File: config.mk
export PLATFORM = ihp-sg13g2
export DESIGN_NAME = traffic_light_fsm
export DESIGN_NICKNAME = d
export VERILOG_FILES = /design/src/rtl/traffic_light_fsm.sv
export SDC_FILE = /design/constraint.sdc
export NUM_CORES = 1
export LEC_CHECK = 0
export BUFFER_PORTS_ARGS = -buffer_cell sg13g2_buf_2
export CORE_AREA = 20 20 83 86
export DETAILED_ROUTE_END_ITERATION = 16
export DIE_AREA = 0 0 103 106
export GPL_TIMING_DRIVEN = 1
export PLACE_DENSITY_LB_ADDON = 0.05
export SLEW_MARGIN = 15
export SYNTH_ARGS = -nofsm -noshare
export SYNTH_HDL_FRONTEND = slang
export SYNTH_SLANG_ARGS = --single-unit
File: constraint.sdc
create_clock -name clk -period 2.9 [get_ports clk]
set_clock_uncertainty 0.05 [all_clocks]
set_input_delay 0.87 -clock clk [delete_from_list [all_inputs] [get_ports clk]]
set_output_delay 0.87 -clock clk [all_outputs]
set_load 0.02 [all_outputs]
File: src/rtl/traffic_light_fsm.sv
// Phase sequencer for the traffic-light datapath: picks the timing interval,
// loads/counts the seconds timer and steps the main/side/walk lights.
module traffic_light_fsm #(
  parameter int CNT_W = 4
) (
  input  logic             clk,
  input  logic             reset,
  input  logic             one_hz_enable,
  input  logic             Prog_Sync,
  input  logic             Sensor_Sync,
  input  logic             WR_Sync,
  input  logic [CNT_W-1:0] value,
  output logic [1:0]       interval,
  output logic [6:0]       LEDs,
  output logic             walk_pending,
  output logic [2:0]       state_dbg
);

  typedef enum logic [2:0] {
    S0_MG1  = 3'd0,
    S1_MG2  = 3'd1,
    S2_MY   = 3'd2,
    S3_WALK = 3'd3,
    S4_SG1  = 3'd4,
    S5_SG2  = 3'd5,
    S6_SY   = 3'd6
  } state_t;

  localparam logic [1:0] IV_BASE = 2'b00;
  localparam logic [1:0] IV_EXT  = 2'b01;
  localparam logic [1:0] IV_YEL  = 2'b10;

  state_t           state_q, state_d;
  state_t           expire_nxt;
  logic             illegal;
  logic             load_q, load_d;
  logic [CNT_W-1:0] cnt_q, cnt_d;
  logic             walk_q, walk_d;

  always_ff @(posedge clk or posedge reset) begin
    if (reset) begin
      state_q <= S0_MG1;
      load_q  <= 1'b1;
      cnt_q   <= '0;
      walk_q  <= 1'b0;
    end else begin
      state_q <= state_d;
      load_q  <= load_d;
      cnt_q   <= cnt_d;
      walk_q  <= walk_d;
    end
  end

  always_comb begin
    state_d    = state_q;
    load_d     = load_q;
    cnt_d      = cnt_q;
    walk_d     = walk_q | WR_Sync;
    illegal    = 1'b0;
    expire_nxt = S0_MG1;

    case (state_q)
      S0_MG1:  expire_nxt = S1_MG2;
      S1_MG2:  expire_nxt = S2_MY;
      S2_MY:   expire_nxt = walk_q ? S3_WALK : S4_SG1;
      S3_WALK: expire_nxt = S4_SG1;
      S4_SG1:  expire_nxt = Sensor_Sync ? S5_SG2 : S6_SY;
      S5_SG2:  expire_nxt = S6_SY;
      S6_SY:   expire_nxt = S0_MG1;
      default: illegal    = 1'b1;
    endcase

    if (Prog_Sync || illegal) begin
      state_d = S0_MG1;
      load_d  = 1'b1;
    end else if (load_q) begin
      cnt_d  = (value == '0) ? CNT_W'(1) : value;
      load_d = 1'b0;
    end else if (one_hz_enable) begin
      if (cnt_q <= CNT_W'(1)) begin
        state_d = expire_nxt;
        load_d  = 1'b1;
      end else begin
        cnt_d = cnt_q - CNT_W'(1);
      end
    end

    // A request arriving on the S3 entry edge is kept for the next round.
    if (state_d == S3_WALK && state_q != S3_WALK && !WR_Sync)
      walk_d = 1'b0;
  end

  always_comb begin
    interval = IV_BASE;
    LEDs     = 7'b0011000;
    case (state_q)
      S0_MG1:  begin interval = IV_BASE;                          LEDs = 7'b0011000; end
      S1_MG2:  begin interval = Sensor_Sync ? IV_EXT : IV_BASE;   LEDs = 7'b0011000; end
      S2_MY:   begin interval = IV_YEL;                           LEDs = 7'b0101000; end
      S3_WALK: begin interval = IV_EXT;                           LEDs = 7'b1001001; end
      S4_SG1:  begin interval = IV_BASE;                          LEDs = 7'b1000010; end
      S5_SG2:  begin interval = IV_EXT;                           LEDs = 7'b1000010; end
      S6_SY:   begin interval = IV_YEL;                           LEDs = 7'b1000100; end
      default: begin interval = IV_BASE;                          LEDs = 7'b0011000; end
    endcase
    state_dbg    = state_q;
    walk_pending = walk_q;
  end

endmodule

==> flow_summary_export.csv, run 1 <==
group,metric,value,unit
worst_setup_path,critPathKind,"input pin to output port",
cells_and_area,postLayoutCellArea,1340,um^2
yosys,syn_area,1120,um^2
yosys,synth_seq_cells,9,
yosys,yosysSeqAreaShare,39.5,%
timing,setup_slack,0.790,ns
clock_network,clock_latency,0.16,ns
cells_and_area,diodes,0,
yosys,syn_nets,91,
timing,drv_fanout,0,
clock_network,cts_tree,"built",
cells_and_area,mostFrequentLayoutCell,"buf_2",
clock_network,clk_path_buf_depth,2,
power,powerDensity,260,nW/um^2
global_route,grtUsageTotal,3.15,%
floorplanning,dieHeight,106,um
flow_run,cap_viol_max_count,0,
yosys,synth_warnings,1,
power,vdd.ir_drop.worst,2.45,mV
cells_and_area,final_cell_mix,"buf_2 (25), nor2_1 (10), dfrbpq_1 (9)",
detailed_routing,drt-total-wl,2.40,mm
detailed_routing,vias_per_cell,5.51,
timing,tns,0,ns
global_route,antenna_found_initial,0,
timing,drv_slew,0,
detailed_routing,drtAntennaViolNets,0,
detailed_routing,first_iter_violations,15,
worst_setup_path,crit_required,1.98,ns
placed_design,hpwl,1.99,mm
worst_setup_path,r2r-end,"cnt_q[0]",
worst_hold_path,min_path_type,"register to register",
yosys,synthTopCellsByArea,"dfrbpq_1 (40%), nor2_1 (6.5%), o21ai_1 (6.5%)",
timing,rsz0062_at_grt,"no",
yosys,synth_top_area_cell,"dfrbpq_1",
detailed_routing,wl_metal4,5,um
yosys,synthSimpleGateAreaFrac,36.6,%
clock_network,cts.reportedPaths.clkPinSlew,0.05,ns
yosys,synth_area_per_cell,13.8,um^2
timing,fin_crit_sh,72.7,%
global_route,grt_max_degree,9,
worst_setup_path,rr_startpoint,"state_dbg[1]",
worst_setup_path,crit_path_end_kind,"output port",
global_route,grt_pass1_wl,3.71,mm
worst_hold_path,min_path_cells,1,
yosys,muxShareOfSynthArea,1.63,%
clock_network,cts_buffers,3,
clock_network,clock-sinks,9,
worst_setup_path,crit_slowest_cell,"buf_2",
floorplanning,die_w,103,um
cells_and_area,n_fill_cell,252,
yosys,synthDistinctLibCells,24,
timing,max_freq,0.474,GHz
placed_design,place_ws,0.787,ns
detailed_routing,first_pass_iters,4,
floorplanning,row_count,16,
detailed_routing,wl_metal2,1.35,mm
worst_setup_path,cp.arrival,1.19,ns
placed_design,io_buffers,22,
detailed_routing,num_vias,601,
worst_setup_path,path_max_fanout,2,
floorplanning,io_pins,23,
worst_setup_path,reg2reg_depth,5,
cells_and_area,drive_above_1_share,26.6,%
clock_network,ctsHtreeMaxLevel,1,
yosys,synth_comb_area_leader,"simple AND/OR/NAND/NOR gates",
yosys,synth_top_area_share,39.5,%
run_status,status,"completed",
placed_design,placed_cell_area,1310,um^2
worst_setup_path,path_cells,"buf_2 -> nor3_1 -> nor3_1 -> buf_2",
clock_network,hold_buffers,0,
floorplanning,tap_cells,0,
yosys,yosys.area_share.xor_xnor,0,%
timing,relSlewSlack,91.9,%
placed_design,placedCellCount,105,
detailed_routing,drc_errors,0,
cells_and_area,nets,120,
yosys,synth_compound_area_share,16.7,%
timing,hold_viol,0,
cells_and_area,final_cells,109,
clock_network,root_buffer,"buf_2",
timing,max_slew.worst_pin.slew,0.204,ns
placed_design,gp_congestion,0.505,
worst_hold_path,min_to,"cnt_q[3]",
worst_hold_path,hold_start,"cnt_q[3]",
power,p_leak,157,nW
global_route,grt-ovfl-total,0,
worst_setup_path,r2r_slack,1.70,ns
floorplanning,dieArea,10900,um^2
clock_network,post_cts_resized,0,
yosys,netlist_instances,81,
global_route,grt_pass1_vias,590,
detailed_routing,metal3WireLength,1.04,mm
worst_setup_path,critPathLaunchType,"input pin",
timing,min_period,2.11,ns
detailed_routing,drt-wirelength-per-cell,22.0,um
cells_and_area,area_delta_synth_final,20.5,%
worst_setup_path,cpPeakStageDelay,0.10,ns
clock_network,cts_setup_buffers,0,
floorplanning,core,3770,um^2
power,power.total,0.350,mW
timing,setup_viol,0,
floorplanning,initial_core_util,29.6,%
==> where the power goes <==
group | switching (mW) | internal [mW] | total [mW]
Sequential | 0.0207 | 0.200 | 0.221
Combinational | 0.0400 | 0.0403 | 0.0803
Clock | 0.0264 | 0.0216 | 0.0481
==> sequential cells by signal, summed over array words and instances (netlist names) <==
name and flops:
load_q 1, state_dbg 3, cnt_q 4, walk_pending 1
==> final cells by class <==
class	instances	area (um^2)	share of cell area, %
inverters	4	21.8	1.62
clock inverters	1	5.44	0.405
flip-flops and latches	9	441	32.8
multi-input cells	65	613	45.6
repair buffers	27	236	17.5
clock buffers	3	27.2	2.02
==> synth_stat cells <==
master and n:
and3_1 1, mux2_1 1, nor2_1 10, o21ai_1 8, a22oi_1 1, a21o_1 2, nand2_1 5, a21oi_1 7
nor3_2 1, buf_2 1, nand3_1 1, a21o_2 1, inv_1 4, buf_8 1, nor3_1 7, nand2b_1 7
buf_1 1, nor2b_1 3, or3_1 1, dfrbpq_1 9, or2_1 2, nor4_1 1, and2_1 4, or3_2 2
==> critical path: cells and delay by family <==
family | cells | cell delay [ns]
buffers and inverters | 2 | 0.16
and+or+nand+nor | 2 | 0.15
==> metrics by stage <==
| step | hold WS (ns) | util, % |
|---|---|---|
| finish | 0.297 | 35.6 |
| global route | 0.320 | 35.6 |
| CTS | 0.298 | 35.6 |
| detailed placement | 0.283 | 34.8 |
| global placement | 0.286 | 34.8 |
| floorplan | 0.260 | - |
==> worst max-delay path by stage <==
stage	from	endpoint	cells past startpoint
finish	Sensor_Sync	interval[0]	4
CTS	Sensor_Sync	interval[0]	4
global placement	Sensor_Sync	interval[0]	4
detailed placement	Sensor_Sync	interval[0]	4
floorplan	Sensor_Sync	interval[0]	2
global route	Sensor_Sync	interval[0]	4
==> metal layers <==
| layer | global-route usage, % | up-vias | share of wire [%] |
|---|---|---|---|
| Metal3 | 4.61 | 2 | 43 |
| Metal2 | 8.60 | 263 | 56 |
| Metal4 | 0 | 0 | 0.21 |
| Metal1 | - | 336 | - |
| Metal5 | 0 | - | 0 |
==> logic make-up (layout without fill, tap and decap cells) <==
group,count (synthesis),after routing
AO/OA/AOI/OAI,19,19
flip-flops,9,9
AND/OR/NAND/NOR,45,45
buffers and inverters,7,35
multiplexers,1,1
Power figures use the tool's default switching activity.
==> run 2, diff against run 1 <==
==> constraint.sdc (replaced) <==
create_clock -name clk -period 2 [get_ports clk]
set_clock_uncertainty 0.05 [all_clocks]
set_input_delay 0.6 -clock clk [delete_from_list [all_inputs] [get_ports clk]]
set_output_delay 0.6 -clock clk [all_outputs]
set_load 0.02 [all_outputs]
==> run 2 against run 1 <==
Compared with the run above: final cell count did not move; clock power rose by 44%; global-route usage rose by 0.16 points; clock-buffer cell count did not move; combinational power rose by 44%; critical endpoint is now LEDs[4]; highest routed layer is now Metal3.
==> flow_summary_export.csv, run 2 (same netlist as run 1, synthesis figures left out) <==
group,metric,value,unit
worst_setup_path,critPathKind,"register to output port",
power,p_leak,155,nW
clock_network,clock_latency,0.16,ns
global_route,grt_pass1_vias,631,
cells_and_area,drive_above_1_share,26.6,%
run_status,status,"completed",
timing,max_freq,0.634,GHz
floorplanning,dieHeight,106,um
worst_setup_path,crit_slowest_cell,"dfrbpq_1",
detailed_routing,vias_per_cell,5.50,
worst_setup_path,crit_path_end_kind,"output port",
cells_and_area,n_fill_cell,259,
timing,min_period,1.58,ns
worst_hold_path,hold_start,"cnt_q[3]",
timing,drv_slew,0,
timing,setup_viol,0,
power,power.switching,0.126,mW
detailed_routing,first_iter_violations,6,
power,p_comb_share,22.9,%
floorplanning,initial_core_util,29.6,%
cells_and_area,mostFrequentLayoutCell,"buf_2",
global_route,grt_max_degree,9,
power,vdd.ir_drop.worst,2.80,mV
power,p_int,0.380,mW
timing,max_slew.worst_pin.slew,0.202,ns
clock_network,clk_path_buf_depth,2,
worst_hold_path,min_path_type,"register to register",
worst_setup_path,r2r-end,"cnt_q[0]",
clock_network,cts_tree,"built",
global_route,grt-ovfl-total,0,
flow_run,cap_viol_max_count,0,
worst_hold_path,min_path_cells,1,
worst_hold_path,min_to,"cnt_q[3]",
floorplanning,tap_cells,0,
floorplanning,core,3770,um^2
clock_network,ctsHtreeMaxLevel,1,
timing,hold_viol,0,
worst_setup_path,path_delay_family,"simple AND/OR/NAND/NOR gates",
detailed_routing,drtAntennaViolNets,0,
cells_and_area,largest_reg_flops,4,
global_route,grtUsageTotal,3.31,%
clock_network,cts_buffers,3,
global_route,grt_pass1_wl,3.87,mm
clock_network,cts_setup_buffers,0,
detailed_routing,drt-wirelength-per-cell,22.2,um
worst_setup_path,path_max_fanout,5,
power,powerDensity,377,nW/um^2
detailed_routing,wl_metal4,0,um
placed_design,io_buffers,22,
timing,rsz0062_at_grt,"no",
clock_network,post_cts_resized,0,
timing,drv_fanout,0,
power,p_sw_share,24.9,%
clock_network,clock-sinks,9,
worst_setup_path,cpPeakStageDelay,0.23,ns
power,seqPwrFrac,63.4,%
placed_design,hpwl,2.00,mm
cells_and_area,nets,120,
placed_design,gp_congestion,0.505,
detailed_routing,wl_metal2,1.36,mm
cells_and_area,diodes,0,
floorplanning,io_pins,23,
worst_setup_path,reg2reg_depth,5,
floorplanning,row_count,16,
worst_setup_path,cp.arrival,0.93,ns
worst_setup_path,path_cells,"buf_1 -> nand2_1 -> nor2_1 -> nand2b_1 -> nor2_1 -> buf_2",
power,pwr-share-clk,13.7,%
cells_and_area,top_register,"cnt_q",
detailed_routing,drt-total-wl,2.42,mm
clock_network,cts.reportedPaths.clkPinSlew,0.05,ns
timing,fin_crit_sh,78.9,%
worst_setup_path,r2r_slack,0.80,ns
floorplanning,die_w,103,um
worst_setup_path,critPathLaunchType,"register",
clock_network,root_buffer,"buf_2",
timing,tns,0,ns
clock_network,hold_buffers,0,
floorplanning,dieArea,10900,um^2
cells_and_area,area_delta_synth_final,20.5,%
cells_and_area,final_cell_mix,"buf_2 (25), nor2_1 (10), dfrbpq_1 (9)",
global_route,antenna_found_initial,0,
worst_setup_path,crit_buf_inv,2,
worst_setup_path,cp_common_cell,"nor2_1",
detailed_routing,metal3WireLength,1.05,mm
worst_setup_path,crit_required,1.35,ns
worst_setup_path,rr_startpoint,"state_dbg[1]",
detailed_routing,drc_errors,0,
detailed_routing,first_pass_iters,4,
detailed_routing,top_layer_used,"Metal3",
detailed_routing,num_vias,600,
power,power.total,0.507,mW
timing,relSlewSlack,92.0,%
## run 2: cell counts in the layout (fill, tap and decap cells not counted)
No cell type changed its count.
## run 2: area by class of cell
cell class | instances | area, um^2 | area share [%]
clock buffers | 3 | 27.2 | 2.02
flip-flops and latches | 9 | 441 | 32.8
inverters | 4 | 21.8 | 1.62
repair buffers | 27 | 236 | 17.5
clock inverters | 1 | 5.44 | 0.405
multi-input cells | 65 | 613 | 45.6
## run 2: stage by stage
step	util, %	instance area, um^2	setup WS (ns)	std cells	hold slack [ns]
4_1_cts	35.6	1340	0.398	109	0.303
3_5_place_dp	34.8	1310	0.427	105	0.284
3_3_place_gp	34.8	1310	0.434	105	0.286
6_report	35.6	1340	0.423	109	0.297
2_1_floorplan	-	1120	0.468	81	0.260
5_1_grt	35.6	1340	0.271	109	0.324
## run 2: how the worst max path moves through the flow
stage                             from          end  slack [ns]  cells after the start
after floorplan           state_dbg[1]      LEDs[4]        0.47                      5
after global placement     Sensor_Sync  interval[0]        0.43                      4
after detailed placement   Sensor_Sync  interval[0]        0.43                      4
after CTS                 state_dbg[2]      LEDs[4]        0.40                      5
after global routing      state_dbg[0]      LEDs[4]        0.27                      6
final                     state_dbg[0]      LEDs[4]        0.42                      6
## run 2: worst reg2reg max path, stage by stage (launching register included)
cell,delay (ns)
dfrbpq_1,0.23
buf_1,0.14
and2_1,0.10
a21o_2,0.19
a21oi_1,0.18
mux2_1,0.20
## run 2: power groups by stage
stage               combinational [mW]  clock, mW  sequential, mW
global route                     0.133     0.0820           0.326
CTS                              0.118     0.0725           0.322
finish                           0.116     0.0694           0.321
floorplan                       0.0899          0           0.317
detailed placement               0.117          0           0.326
global placement                 0.118          0           0.326
## run 2: per-layer routing
layer   vias to the layer above  track usage, %
Metal3                        0            5.07
Metal5                        -               0
Metal2                      263            8.74
Metal1                      337               -
Metal4                        0               0
==> run 3, diff against run 2 <==
==> constraint.sdc (replaced) <==
create_clock -name clk -period 1.45 [get_ports clk]
set_clock_uncertainty 0.05 [all_clocks]
set_input_delay 0.435 -clock clk [delete_from_list [all_inputs] [get_ports clk]]
set_output_delay 0.435 -clock clk [all_outputs]
set_load 0.02 [all_outputs]
==> run 3 against run 2 <==
Compared with the run above: cell area up 1.1%; non-clock buffer count up 2; global-route usage about the same; clock power increased by 39%; die area stayed put; final cell count grew 1.8%; critical path depth shrank 1; critical path type unchanged; clock-buffer cell count did not move; combinational power increased by 38%; highest routed layer is now Metal4; first-iteration DRC count rose to 5.0 times the previous value.
==> flow_summary_export.csv, run 3 (same netlist as run 1, synthesis figures left out) <==
group,metric,value,unit
run_status,status,"completed",
clock_network,cts_setup_buffers,0,
clock_network,cts_buffers,3,
timing,drv_slew,0,
worst_hold_path,min_to,"cnt_q[2]",
timing,setup_viol,0,
cells_and_area,largest_reg_flops,4,
worst_setup_path,path_delay_family,"flip-flops",
power,powerDensity,518,nW/um^2
floorplanning,core,3770,um^2
cells_and_area,final_cell_mix,"buf_2 (25), nor2_1 (10), dfrbpq_1 (9)",
timing,tns,0,ns
worst_setup_path,r2r_slack,0.31,ns
detailed_routing,drtAntennaViolNets,0,
floorplanning,io_pins,23,
timing,max_freq,0.748,GHz
worst_setup_path,rr_startpoint,"state_dbg[1]",
timing,rsz0062_at_grt,"no",
cells_and_area,n_fill_cell,267,
detailed_routing,wl_metal4,31,um
placed_design,io_buffers,22,
detailed_routing,num_vias,636,
global_route,antenna_found_initial,0,
detailed_routing,wl_metal2,1.32,mm
clock_network,clk_path_buf_depth,2,
floorplanning,tap_cells,0,
worst_setup_path,cp.arrival,0.85,ns
cells_and_area,nets,122,
detailed_routing,drt-wirelength-per-cell,22.1,um
worst_setup_path,path_cells,"buf_1 -> nor2_1 -> nand2b_1 -> nor2_1 -> buf_2",
floorplanning,die_w,103,um
worst_setup_path,reg2reg_depth,5,
worst_setup_path,crit_slowest_cell,"dfrbpq_1",
worst_setup_path,crit_required,0.97,ns
clock_network,hold_buffers,0,
worst_setup_path,critPathKind,"register to output port",
timing,min_period,1.34,ns
power,p_leak,153,nW
clock_network,clock_latency,0.16,ns
cells_and_area,drive_above_1_share,26.1,%
placed_design,hpwl,1.98,mm
worst_setup_path,path_max_fanout,8,
clock_network,clock-sinks,9,
floorplanning,dieArea,10900,um^2
flow_run,cap_viol_max_count,0,
cells_and_area,diodes,0,
cells_and_area,top_register,"cnt_q",
worst_hold_path,hold_start,"load_q",
clock_network,root_buffer,"buf_2",
clock_network,ctsHtreeMaxLevel,1,
global_route,grt-ovfl-total,0,
detailed_routing,metal3WireLength,1.10,mm
detailed_routing,vias_per_cell,5.73,
detailed_routing,drt-total-wl,2.45,mm
timing,relSlewSlack,92.9,%
floorplanning,dieHeight,106,um
global_route,grt_max_degree,9,
timing,hold_viol,0,
clock_network,cts.reportedPaths.clkPinSlew,0.06,ns
floorplanning,initial_core_util,29.6,%
detailed_routing,first_pass_iters,4,
worst_setup_path,crit_buf_inv,2,
clock_network,post_cts_resized,0,
worst_setup_path,r2r-end,"cnt_q[0]",
cells_and_area,mostFrequentLayoutCell,"buf_2",
worst_setup_path,cp_common_cell,"nor2_1",
detailed_routing,first_iter_violations,30,
timing,max_slew.worst_pin.slew,0.177,ns
detailed_routing,drc_errors,0,
floorplanning,row_count,16,
timing,hold_ws,0.298,ns
worst_setup_path,cpPeakStageDelay,0.26,ns
global_route,grt_pass1_vias,637,
cells_and_area,area_delta_synth_final,21.8,%
clock_network,cts_tree,"built",
worst_hold_path,min_path_cells,1,
power,vdd.ir_drop.worst,2.45,mV
timing,drv_fanout,0,
worst_setup_path,crit_path_end_kind,"output port",
worst_hold_path,min_path_type,"register to register",
worst_setup_path,critPathLaunchType,"register",
placed_design,gp_congestion,0.506,
timing,fin_crit_sh,92.2,%
global_route,grt_pass1_wl,3.87,mm
global_route,grtUsageTotal,3.29,%
## run 3: cell types whose count changed in the layout (fill, tap and decap cells not counted), sizes merged
cell / change
buf: +2
## run 3: where the power goes
group / internal (mW) / switching, mW
registers: 0.401 / 0.0467
logic: 0.0812 / 0.0790
clock network: 0.0431 / 0.0533
## run 3: layout make-up
type	instances	area [um^2]	area share [%]
Clock inverter	1	5.44	0.401
Clock buffer	3	27.2	2.00
Inverter	4	21.8	1.60
Timing Repair Buffer	29	250	18.4
Sequential cell	9	441	32.4
Multi-Input combinational cell	65	613	45.1
## run 3: worst register-to-register path, delay by kind of cell (launching register included)
kind	cells	stage delay [ns]
AOI/OAI and AO/OA	2	0.35
DFF	1	0.24
buffers and inverters	1	0.12
and+or+nand+nor	1	0.08
muxes	1	0.20
## run 3: worst max path at each step
stage / cells after the start / slack [ns] / start / to
after global routing: 5 / 0.0005 / state_dbg[2] / LEDs[4]
after CTS: 5 / 0.09 / state_dbg[2] / LEDs[4]
after floorplan: 5 / 0.08 / state_dbg[1] / LEDs[4]
after global placement: 4 / 0.21 / Sensor_Sync / interval[0]
after detailed placement: 4 / 0.22 / Sensor_Sync / interval[0]
final: 5 / 0.11 / state_dbg[2] / LEDs[4]
## run 3: stage by stage
stage / utilization, % / instances / setup WS [ns] / area [um^2] / power, mW
5_1_grt: 36.0 / 111 / 0.000520 / 1360 / 0.749
2_1_floorplan: - / 81 / 0.0829 / 1120 / 0.562
6_report: 36.0 / 111 / 0.114 / 1360 / 0.704
4_1_cts: 36.0 / 111 / 0.0868 / 1360 / 0.713
3_5_place_dp: 35.1 / 107 / 0.216 / 1330 / 0.615
3_3_place_gp: 35.1 / 107 / 0.208 / 1330 / 0.616
## run 3: per-layer routing
metal | up-vias | GRT usage (%) | part of all wire [%]
Metal4 | 0 | 0 | 1.3
Metal3 | 12 | 5.00 | 45
Metal5 | - | 0 | 0
Metal1 | 342 | - | -
Metal2 | 282 | 8.74 | 54
